<file path="config.mk">
export PLATFORM = ihp-sg13g2
export DESIGN_NAME = alu_share_arbiter_flat
export DESIGN_NICKNAME = d
export VERILOG_FILES = /design/src/rtl/alu_share_arbiter_if.sv /design/src/rtl/alu_share_arbiter.sv /design/src/flat_wrapper.sv
export SDC_FILE = /design/constraint.sdc
export NUM_CORES = 1
export LEC_CHECK = 0
export BUFFER_PORTS_ARGS = -buffer_cell sg13g2_buf_4
export CORE_MARGIN = 20
export CORE_UTILIZATION = 48
export CTS_CLUSTER_DIAMETER = 200
export DETAILED_ROUTE_END_ITERATION = 16
export PLACE_DENSITY = 0.84
export SYNTH_ARGS = -nofsm -noshare
export SYNTH_HDL_FRONTEND = slang
export SYNTH_SLANG_ARGS = --single-unit
</file>
<file path="constraint.sdc">
create_clock -name clk -period 3.33 [get_ports clk]
set_clock_uncertainty 0.2 [all_clocks]
set_input_delay 0.333 -clock clk [delete_from_list [all_inputs] [get_ports clk]]
set_output_delay 0.333 -clock clk [all_outputs]
set_load 0.01 [all_outputs]
</file>
<file path="src/rtl/alu_share_arbiter_if.sv">
// alu_share_arbiter_if: requester handshake, response and ALU pin bundle for alu_share_arbiter
interface alu_share_arbiter_if #(
    parameter int NREQ = 2
);
    logic [NREQ-1:0]   req_valid;
    logic [NREQ-1:0]   req_ready;
    logic [4*NREQ-1:0] req_op;
    logic [4*NREQ-1:0] req_a;
    logic [4*NREQ-1:0] req_b;
    logic [NREQ-1:0]   req_lock;
    logic [NREQ-1:0]   resp_valid;
    logic [7:0]        resp_data;
    logic [7:0]        alu_ui_in;
    logic [7:0]        alu_uio;
    logic [7:0]        alu_uo_out;
    logic              busy;

    modport slave (
        input  req_valid, req_op, req_a, req_b, req_lock, alu_uo_out,
        output req_ready, resp_valid, resp_data, alu_ui_in, alu_uio, busy
    );

    modport master (
        output req_valid, req_op, req_a, req_b, req_lock, alu_uo_out,
        input  req_ready, resp_valid, resp_data, alu_ui_in, alu_uio, busy
    );
endinterface

</file>
<file path="src/rtl/alu_share_arbiter.sv">
// alu_share_arbiter: round-robin sharing of one pipelined 4-bit ALU with lock and tagged response routing
module alu_share_arbiter #(
    parameter int         NREQ    = 2,
    parameter int         ALU_LAT = 2,
    parameter logic [3:0] NOP_OP  = 4'hF
) (
    input logic              clk,
    input logic              rst_n,
    alu_share_arbiter_if.slave bus
);
    localparam int IW    = (NREQ > 1) ? $clog2(NREQ) : 1;
    // issue register stage followed by ALU_LAT+1 stages tracking the ALU pipeline
    localparam int DEPTH = ALU_LAT + 2;

    logic [IW-1:0]             r_ptr;
    logic [IW-1:0]             r_owner;
    logic                      r_lock;
    logic [7:0]                r_ui;
    logic [7:0]                r_uio;
    logic [DEPTH-1:0]          r_tag_v;
    logic [DEPTH-1:0][IW-1:0]  r_tag_id;
    logic                      w_acc;
    logic [IW-1:0]             w_gnt;
    logic [3:0]                w_op;
    logic [3:0]                w_a;
    logic [3:0]                w_b;

    always_comb begin
        w_acc = 1'b0;
        w_gnt = r_ptr;
        if (r_lock) begin
            w_acc = bus.req_valid[r_owner];
            w_gnt = r_owner;
        end else begin
            // descending scan so the requester closest to the pointer wins
            for (int k = NREQ - 1; k >= 0; k--) begin
                if (bus.req_valid[(int'(r_ptr) + k) % NREQ]) begin
                    w_acc = 1'b1;
                    w_gnt = IW'((int'(r_ptr) + k) % NREQ);
                end
            end
        end
        w_op = bus.req_op[4*int'(w_gnt) +: 4];
        w_a  = bus.req_a[4*int'(w_gnt) +: 4];
        w_b  = bus.req_b[4*int'(w_gnt) +: 4];
    end

    always_comb begin
        bus.req_ready = '0;
        if (w_acc) bus.req_ready[w_gnt] = 1'b1;
        bus.resp_valid = '0;
        if (r_tag_v[DEPTH-1]) bus.resp_valid[r_tag_id[DEPTH-1]] = 1'b1;
    end

    always_ff @(posedge clk or negedge rst_n) begin
        if (!rst_n) begin
            r_ui    <= '0;
            r_uio   <= {4'b0, NOP_OP};
            r_tag_v <= '0;
            r_ptr   <= '0;
            r_lock  <= 1'b0;
            r_owner <= '0;
        end else begin
            r_ui    <= w_acc ? {w_b, w_a} : 8'h00;
            r_uio   <= {4'b0, w_acc ? w_op : NOP_OP};
            r_tag_v <= {r_tag_v[DEPTH-2:0], w_acc};
            if (w_acc) begin
                r_ptr   <= (w_gnt == IW'(NREQ - 1)) ? '0 : w_gnt + IW'(1);
                r_lock  <= bus.req_lock[w_gnt];
                r_owner <= w_gnt;
            end
        end
    end

    // ids are only meaningful alongside their valid bit, so they need no reset
    always_ff @(posedge clk) r_tag_id <= {r_tag_id[DEPTH-2:0], w_gnt};

    assign bus.resp_data = bus.alu_uo_out;
    assign bus.alu_ui_in = r_ui;
    assign bus.alu_uio   = r_uio;
    assign bus.busy      = (|r_tag_v) | r_lock;
endmodule

</file>
<file path="src/flat_wrapper.sv">
// flat-port wrapper written by rule: the top's interface ports become plain ports
module alu_share_arbiter_flat 
#(
    parameter int         NREQ    = 2,
    parameter int         ALU_LAT = 2,
    parameter logic [3:0] NOP_OP  = 4'hF
)
  (clk, rst_n, bus_req_valid, bus_req_op, bus_req_a, bus_req_b, bus_req_lock, bus_alu_uo_out, bus_req_ready, bus_resp_valid, bus_resp_data, bus_alu_ui_in, bus_alu_uio, bus_busy);
  alu_share_arbiter_if #(.NREQ(NREQ)) bus_i ();
  input logic clk;
  input logic rst_n;
  input wire logic [$bits(bus_i.req_valid)-1:0] bus_req_valid;
  input wire logic [$bits(bus_i.req_op)-1:0] bus_req_op;
  input wire logic [$bits(bus_i.req_a)-1:0] bus_req_a;
  input wire logic [$bits(bus_i.req_b)-1:0] bus_req_b;
  input wire logic [$bits(bus_i.req_lock)-1:0] bus_req_lock;
  input wire logic [$bits(bus_i.alu_uo_out)-1:0] bus_alu_uo_out;
  output wire logic [$bits(bus_i.req_ready)-1:0] bus_req_ready;
  output wire logic [$bits(bus_i.resp_valid)-1:0] bus_resp_valid;
  output wire logic [$bits(bus_i.resp_data)-1:0] bus_resp_data;
  output wire logic [$bits(bus_i.alu_ui_in)-1:0] bus_alu_ui_in;
  output wire logic [$bits(bus_i.alu_uio)-1:0] bus_alu_uio;
  output wire logic [$bits(bus_i.busy)-1:0] bus_busy;
  assign bus_i.req_valid = bus_req_valid;
  assign bus_i.req_op = bus_req_op;
  assign bus_i.req_a = bus_req_a;
  assign bus_i.req_b = bus_req_b;
  assign bus_i.req_lock = bus_req_lock;
  assign bus_i.alu_uo_out = bus_alu_uo_out;
  assign bus_req_ready = bus_i.req_ready;
  assign bus_resp_valid = bus_i.resp_valid;
  assign bus_resp_data = bus_i.resp_data;
  assign bus_alu_ui_in = bus_i.alu_ui_in;
  assign bus_alu_uio = bus_i.alu_uio;
  assign bus_busy = bus_i.busy;
  alu_share_arbiter #(.NREQ(NREQ), .ALU_LAT(ALU_LAT), .NOP_OP(NOP_OP)) u_core (.clk(clk), .rst_n(rst_n), .bus(bus_i));
endmodule
</file>
==> impl.org, run 1 <==
** Setup path
- In this run the register-to-register setup slack is roughly 1.9 ns.
- Worst-path maximum fanout :: 8
- STA classifies the critical path endpoint as an output pin.
- Cell-by-cell trace of the critical path :: inv_1 > a221oi_1 > buf_4
- On the critical path, the stage with the largest delay is an instance of a221oi_1.
- Endpoint required time on the critical path :: approximately 2.8 ns
- The worst setup path is launched from a register.
- Maximum single-stage delay on the critical path :: between 0.4 and 0.5 ns
- Data arrival time of the critical path :: about 1.2 ns
- The worst setup path is of the register to output pin kind.

** Final layout
- The repair_antennas step left the layout with diodes totalling 0.
- The library cells used most frequently in the layout, excluding fill and tap cells, are 46 x buf_4, 23 x dfrbpq_1, 17 x inv_1.
- Footprint of the flip-flops and latches :: approximately 1100 sq um
- In the final layout, the share of cells above drive strength 1 is 0.3208.
- Area overhead of the layout relative to synthesis :: 36.17%
- Footprint of the multi-input gates :: between 500 and 600 sq um
- Commonest non-fill, non-tap cell in the layout :: buf_4
- # nets final :: between 150 and 200
- Fill cell instance count of the final layout :: around 170

** Synth
- The share of synthesized area in the top cell type comes to 0.5804.
- Number of distinct standard cells referenced by the synthesized netlist :: 19
- Sequential element share of the synthesized area :: 0.5804
- Synthesized instance count :: between 100 and 150
- For this run, the leading register cell type out of synthesis is dfrbpq_1.
- The synthesized design spends more area on one cell type than any other, namely dfrbpq_1.
- YS warnings :: 1
- In the post-synthesis netlist, the biggest area contributors are dfrbpq_1 58%, and4_1 9.0%, a21o_1 7.9%, buf_1 5.6%, inv_1 4.5%.
- In this run, synthesis produced a sequential element count of 23.
- Mean area per synthesized cell :: 17.81 sq um
- Post-synthesis instance area :: 1941 sq um

** Power and ir drop
- Total power divided by cell area :: about 330 nW/um^2
- For this design the static power due to leakage is ~0.096 uW.
- Design Power :: approximately 900 uW
- Max VDD drop :: 0.002469 V

** Die
- Die outline area :: approximately 11000 sq um
- The flow inserted 0 tap cells.
- Die boundary width :: a little over 100 microns
- Number of primary I/O pins :: 67
- Core area :: around 3800 sq um
- The initial utilization of the core area, before any placement, comes to 0.5066.
- The initialized floorplan defines 16 standard-cell rows.
- Measured along the y axis, the die boundary spans approximately 100 microns.

** Clock network
- The H-tree generated during clock tree synthesis spans 2 levels.
- Clock-pin slew on the worst setup and hold paths :: around 0.060 ns
- Clock tree synthesis inserted a total of 5 buffers.
- Clk sinks :: 23
- Clock latency on the worst-skew pair, taken at its later pin, is about 0.19 ns.
- Post-CTS timing repair inserted 0 buffers for setup.
- CTS placed an instance of buf_2 at the clock tree root.
- Hold-fix buffer count after cts :: 0
- Clock tree from TritonCTS :: built
- Buffers from clock root to sink, at most :: 2
- The number of gates resized after CTS was 0.

** Flow run
- The tool flagged a number of max-cap violations equal to 0.

** STA
- Pins over their fanout limit :: 0
- Across all setup checks in the final design, the least slack found is about 1.6 ns.
- Of the available clock period, the critical path in the final layout requires 0.5108.
- Slew at the pin with the worst max-slew slack :: just over 0.5 ns
- Setup repair after global routing left no endpoint under its margin.
- Clock period minus worst slack :: 1.701 ns
- Final setup fails :: 0
- Based on the critical path, the design can be clocked at up to 587.9 MHz.
- Headroom to the max-slew limit came out at 0.7984.
- Hold timing on the final database bottoms out at a slack of -0.0004089 ns.
- Max Transition Viols Final :: 0
- Adding up every negative setup slack in the final design gives 0 ns.
- Final number of hold-violating endpoints :: 1

** Placed design
- Estimated wirelength of the detail-placed design :: about 3500 microns
- Weighted congestion at the end of routability-driven global placement :: between 0.5 and 0.6
- Port bufs :: 46
- Dpl ws :: around 1.6 ns

** Route
- Max Used Layer :: Metal4
- The detail route stage leaves a number of antenna-violating nets equal to 0.
- Using the TritonRoute via totals, the vias-per-cell ratio works out to about 5.5.
- Pre-antenna DRT Iters :: 4
- Per-cell routed wire length :: around 26 microns
- Summing over every cut layer, the via total after detailed routing is just under 900.
- The detailed router finished its first iteration with 38 violations.
- The routed design uses just over 30 microns of Metal4 wire.
- After detailed routing, the number of remaining DRC violations is 0.
- The detailed router put a total of approximately 2200 microns of wire on Metal2.
- Final WL :: approximately 4100 microns
- Routed wire length on Metal3 :: 1863 microns

** Min path
- The min-delay analysis places its worst path in the category register to register.

** Global routing
- Entering global routing, the biggest net connects 9 pins.
- The first global-routing pass estimated between 6000 and 7000 microns of wire.
- Vias in the first global route :: ~910
- For this run the aggregate overflow at the end of global routing stands at 0.
- Number of antenna violations at the first check in global routing :: 0
- For this run, the total global-route usage over all layers was measured as 0.05576.

** Outcome
- Result of the run :: complete, but fails checks
- Violations in the final reports :: negative hold slack
==> cell type report <==
class | instances | area share
sequential | 23 | 0.4262
timing repair buffer | 54 | 0.2745
clock inverter | 1 | 0.002059
clock buffer | 5 | 0.01716
inverter | 16 | 0.03294
multi-input combinational | 52 | 0.2251
tie | 8 | 0.02196
==> logic make-up (layout without fill, tap and decap cells) <==
| group | count (synthesis) | in the layout | synth area share |
|---|---|---|---|
| buffers and inverters | 32 | 76 | 0.1056 |
| AO/OA/AOI/OAI | 21 | 21 | 0.1271 |
| other | 2 | 8 | 0.007477 |
| AND/OR/NAND/NOR | 31 | 31 | 0.1794 |
| flip-flops | 23 | 23 | 0.5804 |
==> registers in the layout (all words and copies together) (netlist names) <==
name and count:
u_core.bus.alu_ui_in 8, u_core.bus.alu_uio 4, u_core.r_tag_id 4, u_core.r_tag_v 4, u_core.r_lock 1, u_core.r_owner 1
u_core.r_ptr 1
==> synthesized netlist by cell type, drive strengths merged, types with 2 or more instances <==
cell and count:
o21ai 3, nand2b 5, buf 16, nor2b 4, inv 16, a21oi 3, a221oi 2, nand2 3
and4 12, a21o 12, and2 3, dfrbpq 23, nand3b 2
==> stage by stage <==
| step | cell area [sq um] | hold WS [ns] | cells | util |
|---|---|---|---|---|
| 3_3_place_gp | 2593 | -0.01601 | 153 | 0.6766 |
| 2_1_floorplan | 1985 | -0.01642 | 115 | - |
| 4_1_cts | 2644 | 0.0006502 | 159 | 0.6899 |
| 6_report | 2644 | -0.0004089 | 159 | 0.6899 |
| 5_1_grt | 2644 | 0.005170 | 159 | 0.6899 |
| 3_5_place_dp | 2593 | -0.01578 | 153 | 0.6766 |
==> report_power, final <==
| part | switching, uW | internal (uW) | total, uW |
|---|---|---|---|
| sequential | 29.6 | 513 | 543 |
| combinational | 115 | 143 | 259 |
| clock | 51.0 | 30.8 | 81.9 |
| total | 196 | 687 | 883 |
==> final timing paths <==
kind / endpoint / cells past startpoint / startpoint
min in group asynchronous: u_core.bus.alu_ui_in[3] / 1 / rst_n
worst min register to register: u_core.r_tag_id[3] / 0 / u_core.r_tag_id[2]
worst min-delay path: u_core.r_tag_id[3] / 0 / u_core.r_tag_id[2]
worst max-delay path: bus_req_ready[1] / 3 / u_core.r_ptr
max in group asynchronous: u_core.bus.alu_ui_in[4] / 2 / rst_n
worst max register to register: u_core.bus.alu_ui_in[5] / 4 / u_core.r_ptr
==> layer usage <==
layer   track usage  vias up
Metal5            0        -
Metal4            0        0
Metal1            -      461
Metal3      0.08142        7
Metal2       0.1512      411
==> critical path, delay by kind of cell, from the launching register on <==
| kind | cells | cell delay [ns] |
|---|---|---|
| buffers and inverters | 2 | 0.30 |
| flip-flops | 1 | 0.23 |
| AO/OA/AOI/OAI | 1 | 0.44 |
Note: power is estimated with default switching activity, not from simulation.
==> run 2: changes to the inputs <==
Settings changed: CORE_UTILIZATION 48 to 45, PLACE_DENSITY 0.84 to 0.8.
Clock period 3.33 ns to 1.7 ns, I/O delays scaled along.
==> run 2 against run 1 <==
Effect of this change:
- first-iteration DRC count increased to 3.5 times the previous value
- the run still ends with negative hold slack unresolved
- worst setup slack got worse by 1.5 ns
- final area increased by 15%
- register-to-register slack got worse by 1.8 ns
- global-route usage increased by 0.18 points
- non-clock buffer count increased by 26
- cell count increased by 16%
- clock power increased by 100%
- critical path depth increased by 2
- combinational power increased by 110%
- sequential power increased by 97%
- sequential share of layout area decreased by 5.5 points
==> impl.org, run 2 (synthesized netlist as in run 1, its figures left out) <==
** STA
- The worst hold slack across all endpoints came to -0.000007327 ns (+0.0004015 ns).
- Clock period minus worst slack :: between 1.5 and 2 ns
- Of the available clock period, the critical path in the final layout requires 0.9342.
- The remaining max-slew budget at the tightest pin was 0.9089 (+0.1105).
- F_max :: about 630 MHz
- Slew at the pin with the worst max-slew slack :: 0.2284 ns (-0.2771 ns)
- The total negative slack for setup checks is 0 ns (unchanged).
- Setup repair after global routing left no endpoint under its margin.
- Pins over their fanout limit :: 0 (unchanged)
- Max Transition Viols Final :: 0 (unchanged)
- Final setup fails :: 0 (unchanged)
- The hold violation count in the final report came to 1 (unchanged).

** Power and ir drop
- Leak :: 0.08933 uW (-6.8%)
- The total chip power was 1787 uW (+100%).
- Max VDD drop :: 0.008674 V (+250%)
- Total power divided by cell area :: 589.2 nW/um^2 (+76%)

** Route
- The first-iteration detailed-routing DRC count was 133 (+250%).
- Max Used Layer :: Metal4
- Amount of wire on Metal4 after detailed routing :: 179 microns (+480%)
- Post-route DRC violation count :: 0 (unchanged)
- Final WL :: 4619 microns (+13%)
- Pre-antenna DRT Iters :: 4 (unchanged)
- Routed vias :: 1006 (+14%)
- The number of antenna-violating nets in the routed design is 0 (unchanged).
- Routed via count divided by cell count :: 5.438 (-1.6%)
- The Metal2 wire length was 2557 microns (+17%).
- The length of routed Metal3 wiring is 1882 microns (+1.0%).
- Per-cell routed wire length :: 24.97 microns (-2.6%)

** Clock network
- The root buffer cell chosen for the clock tree is buf_2.
- TritonCTS built the clock tree.
- The count of instances resized after the clock tree is built was 0 (unchanged).
- The count of H-tree levels built during CTS is 2 (unchanged).
- Buffers from clock root to sink, at most :: 2 (unchanged)
- Number of clock buffers inserted by TritonCTS :: 5 (unchanged)
- Clock Latency Late Sink :: 0.20 ns (about the same)
- The clock-pin slew on the worst setup and hold paths came to 0.07 ns (about the same).
- The number of sinks driven by the clock tree was 23 (unchanged).

** Setup path
- The signal arrival time at the worst endpoint came to 1.47 ns (+0.30 ns).
- The maximum fanout along the worst path came to 8 (unchanged).
- STA classifies the critical path startpoint as a register.
- The worst register-to-register path begins at u_core.r_ptr.
- Endpoint required time on the critical path :: 1.58 ns (-1.22 ns)
- The worst setup path is of the register to register kind.
- The critical path goes through nand3b_1 > buf_1 > and4_1 > a21o_1 > dlygate4sd3_1.
- STA classifies the critical path endpoint as a register.
- In this run the worst setup path begins at u_core.r_ptr.
- The slowest stage of the critical path is the dlygate4sd3_1 cell.
- The delay of the slowest cell on the worst path was 0.37 ns (-0.07 ns).

** Final layout
- The fraction of layout instances using a drive strength above 1 came to 0.2811 (-0.03967).
- Finished Cell Area :: 3034 sq um (+15%)
- Relative to the synthesized area, the layout overhead comes to 56.26%.
- # nets final :: 224 (+13%)
- Top library cells by usage in the layout, fill and taps aside :: 46 x buf_4, 23 x dfrbpq_1, 22 x dlygate4sd3_1
- Footprint of the flip-flops and latches :: 1127 sq um (unchanged)
- Flip-flop count of the largest register after layout :: 8 (unchanged)
- Leaving out fill and tap cells, the most frequent cell in the layout is buf_4.
- The antenna diode count came to 0 (unchanged).
- The footprint of the multi-input gates was 595.1 sq um (unchanged).
- Fill cell instance count of the final layout :: 149 (-13%)

** Min path
- Startpoint of the tightest hold check path :: u_core.r_tag_id[2]
- Worst min path class :: register to register

** Die
- The width of the chip was 105.7 microns (+2.0%).
- Row count :: 16 (unchanged)
- Taps Inserted :: 0 (unchanged)
- Die outline area :: 11170 sq um (+4.1%)
- Initial standard-cell utilization of the core :: 0.4917 (-0.01490)
- The die outline height is 105.7 microns (+2.0%).
- The floorplan core area was 3948 sq um (+3.0%).
- Number of primary I/O pins :: 67 (unchanged)

** Flow run
- Max cap viols :: 0 (unchanged)

** Global routing
- The via count of the first global-routing pass came to 980 (+7.2%).
- Number of antenna violations at the first check in global routing :: 0 (unchanged)
- Tot GR Track Use :: 0.05758 (+0.001828)
- Largest net degree at the start of global routing :: 9 (unchanged)
- The wire length of the first global-routing pass is 6667 microns (+6.8%).
- The total congestion overflow after global routing was 0 (unchanged).

** Placed design
- The standard cell area after detailed placement was 2600 sq um (+0.28%).
- The routability congestion estimate from global placement was 0.5201 (-4.9%).
- The post-detailed-placement half-perimeter wirelength was 3349 microns (-4.3%).
- Port bufs :: 46 (unchanged)

** Outcome
- The final reports fail on negative hold slack.
- Result of the run :: complete, but fails checks
## run 2: worst paths after layout
| check | endpoint | cells past startpoint | slack (ns) |
|---|---|---|---|
| setup / recovery | u_core.bus.alu_ui_in[0] | 5 | 0.11 |
| max in group asynchronous | u_core.r_tag_v[2] | 3 | 0.64 |
| hold reg to reg | u_core.r_tag_id[3] | 0 | -0.000007 |
| setup reg to reg | u_core.bus.alu_ui_in[0] | 5 | 0.11 |
| min in group asynchronous | u_core.bus.alu_ui_in[2] | 2 | 0.38 |
| hold / removal | u_core.r_tag_id[3] | 0 | -0.000007 |
## run 2: area by class of cell
type | count | share of cell area
flip-flops and latches | 23 | 0.3714
inverters | 16 | 0.02871
multi-input cells | 52 | 0.1962
tie cells | 8 | 0.01914
repair buffers | 80 | 0.3678
clock buffers | 5 | 0.01495
clock inverters | 1 | 0.001794
## run 2: through the flow
| step | cells | setup WS, ns | util |
|---|---|---|---|
| floorplan | 115 | 0.6201 | - |
| global placement | 154 | 0.4035 | 0.6585 |
| detailed placement | 154 | 0.3701 | 0.6585 |
| CTS | 175 | 0.02047 | 0.7335 |
| global route | 185 | 0.05939 | 0.7684 |
| finish | 185 | 0.1119 | 0.7684 |
## run 2: what timing repair did
action                                  in CTS  in global routing
hold endpoints to repair                    18                  7
endpoints found under the setup margin       0                  1
setup buffers                                0                  3
hold buffers                                15                  7
## run 2: per-layer routing
layer / track usage / up-vias
Metal5: 0 / -
Metal4: 0.001784 / 0
Metal3: 0.07769 / 37
Metal2: 0.1628 / 451
Metal1: - / 518
## run 2: critical path: cells and delay by family, from the launching register on
family,cells,cell delay (ns)
buf+inv,2,0.56
simple gates,2,0.36
flops,1,0.25
compound gates,1,0.10
## run 2: power by group
part	internal (uW)	switching (uW)
logic	325	229
clock network	60.5	105
registers	1000	64.0
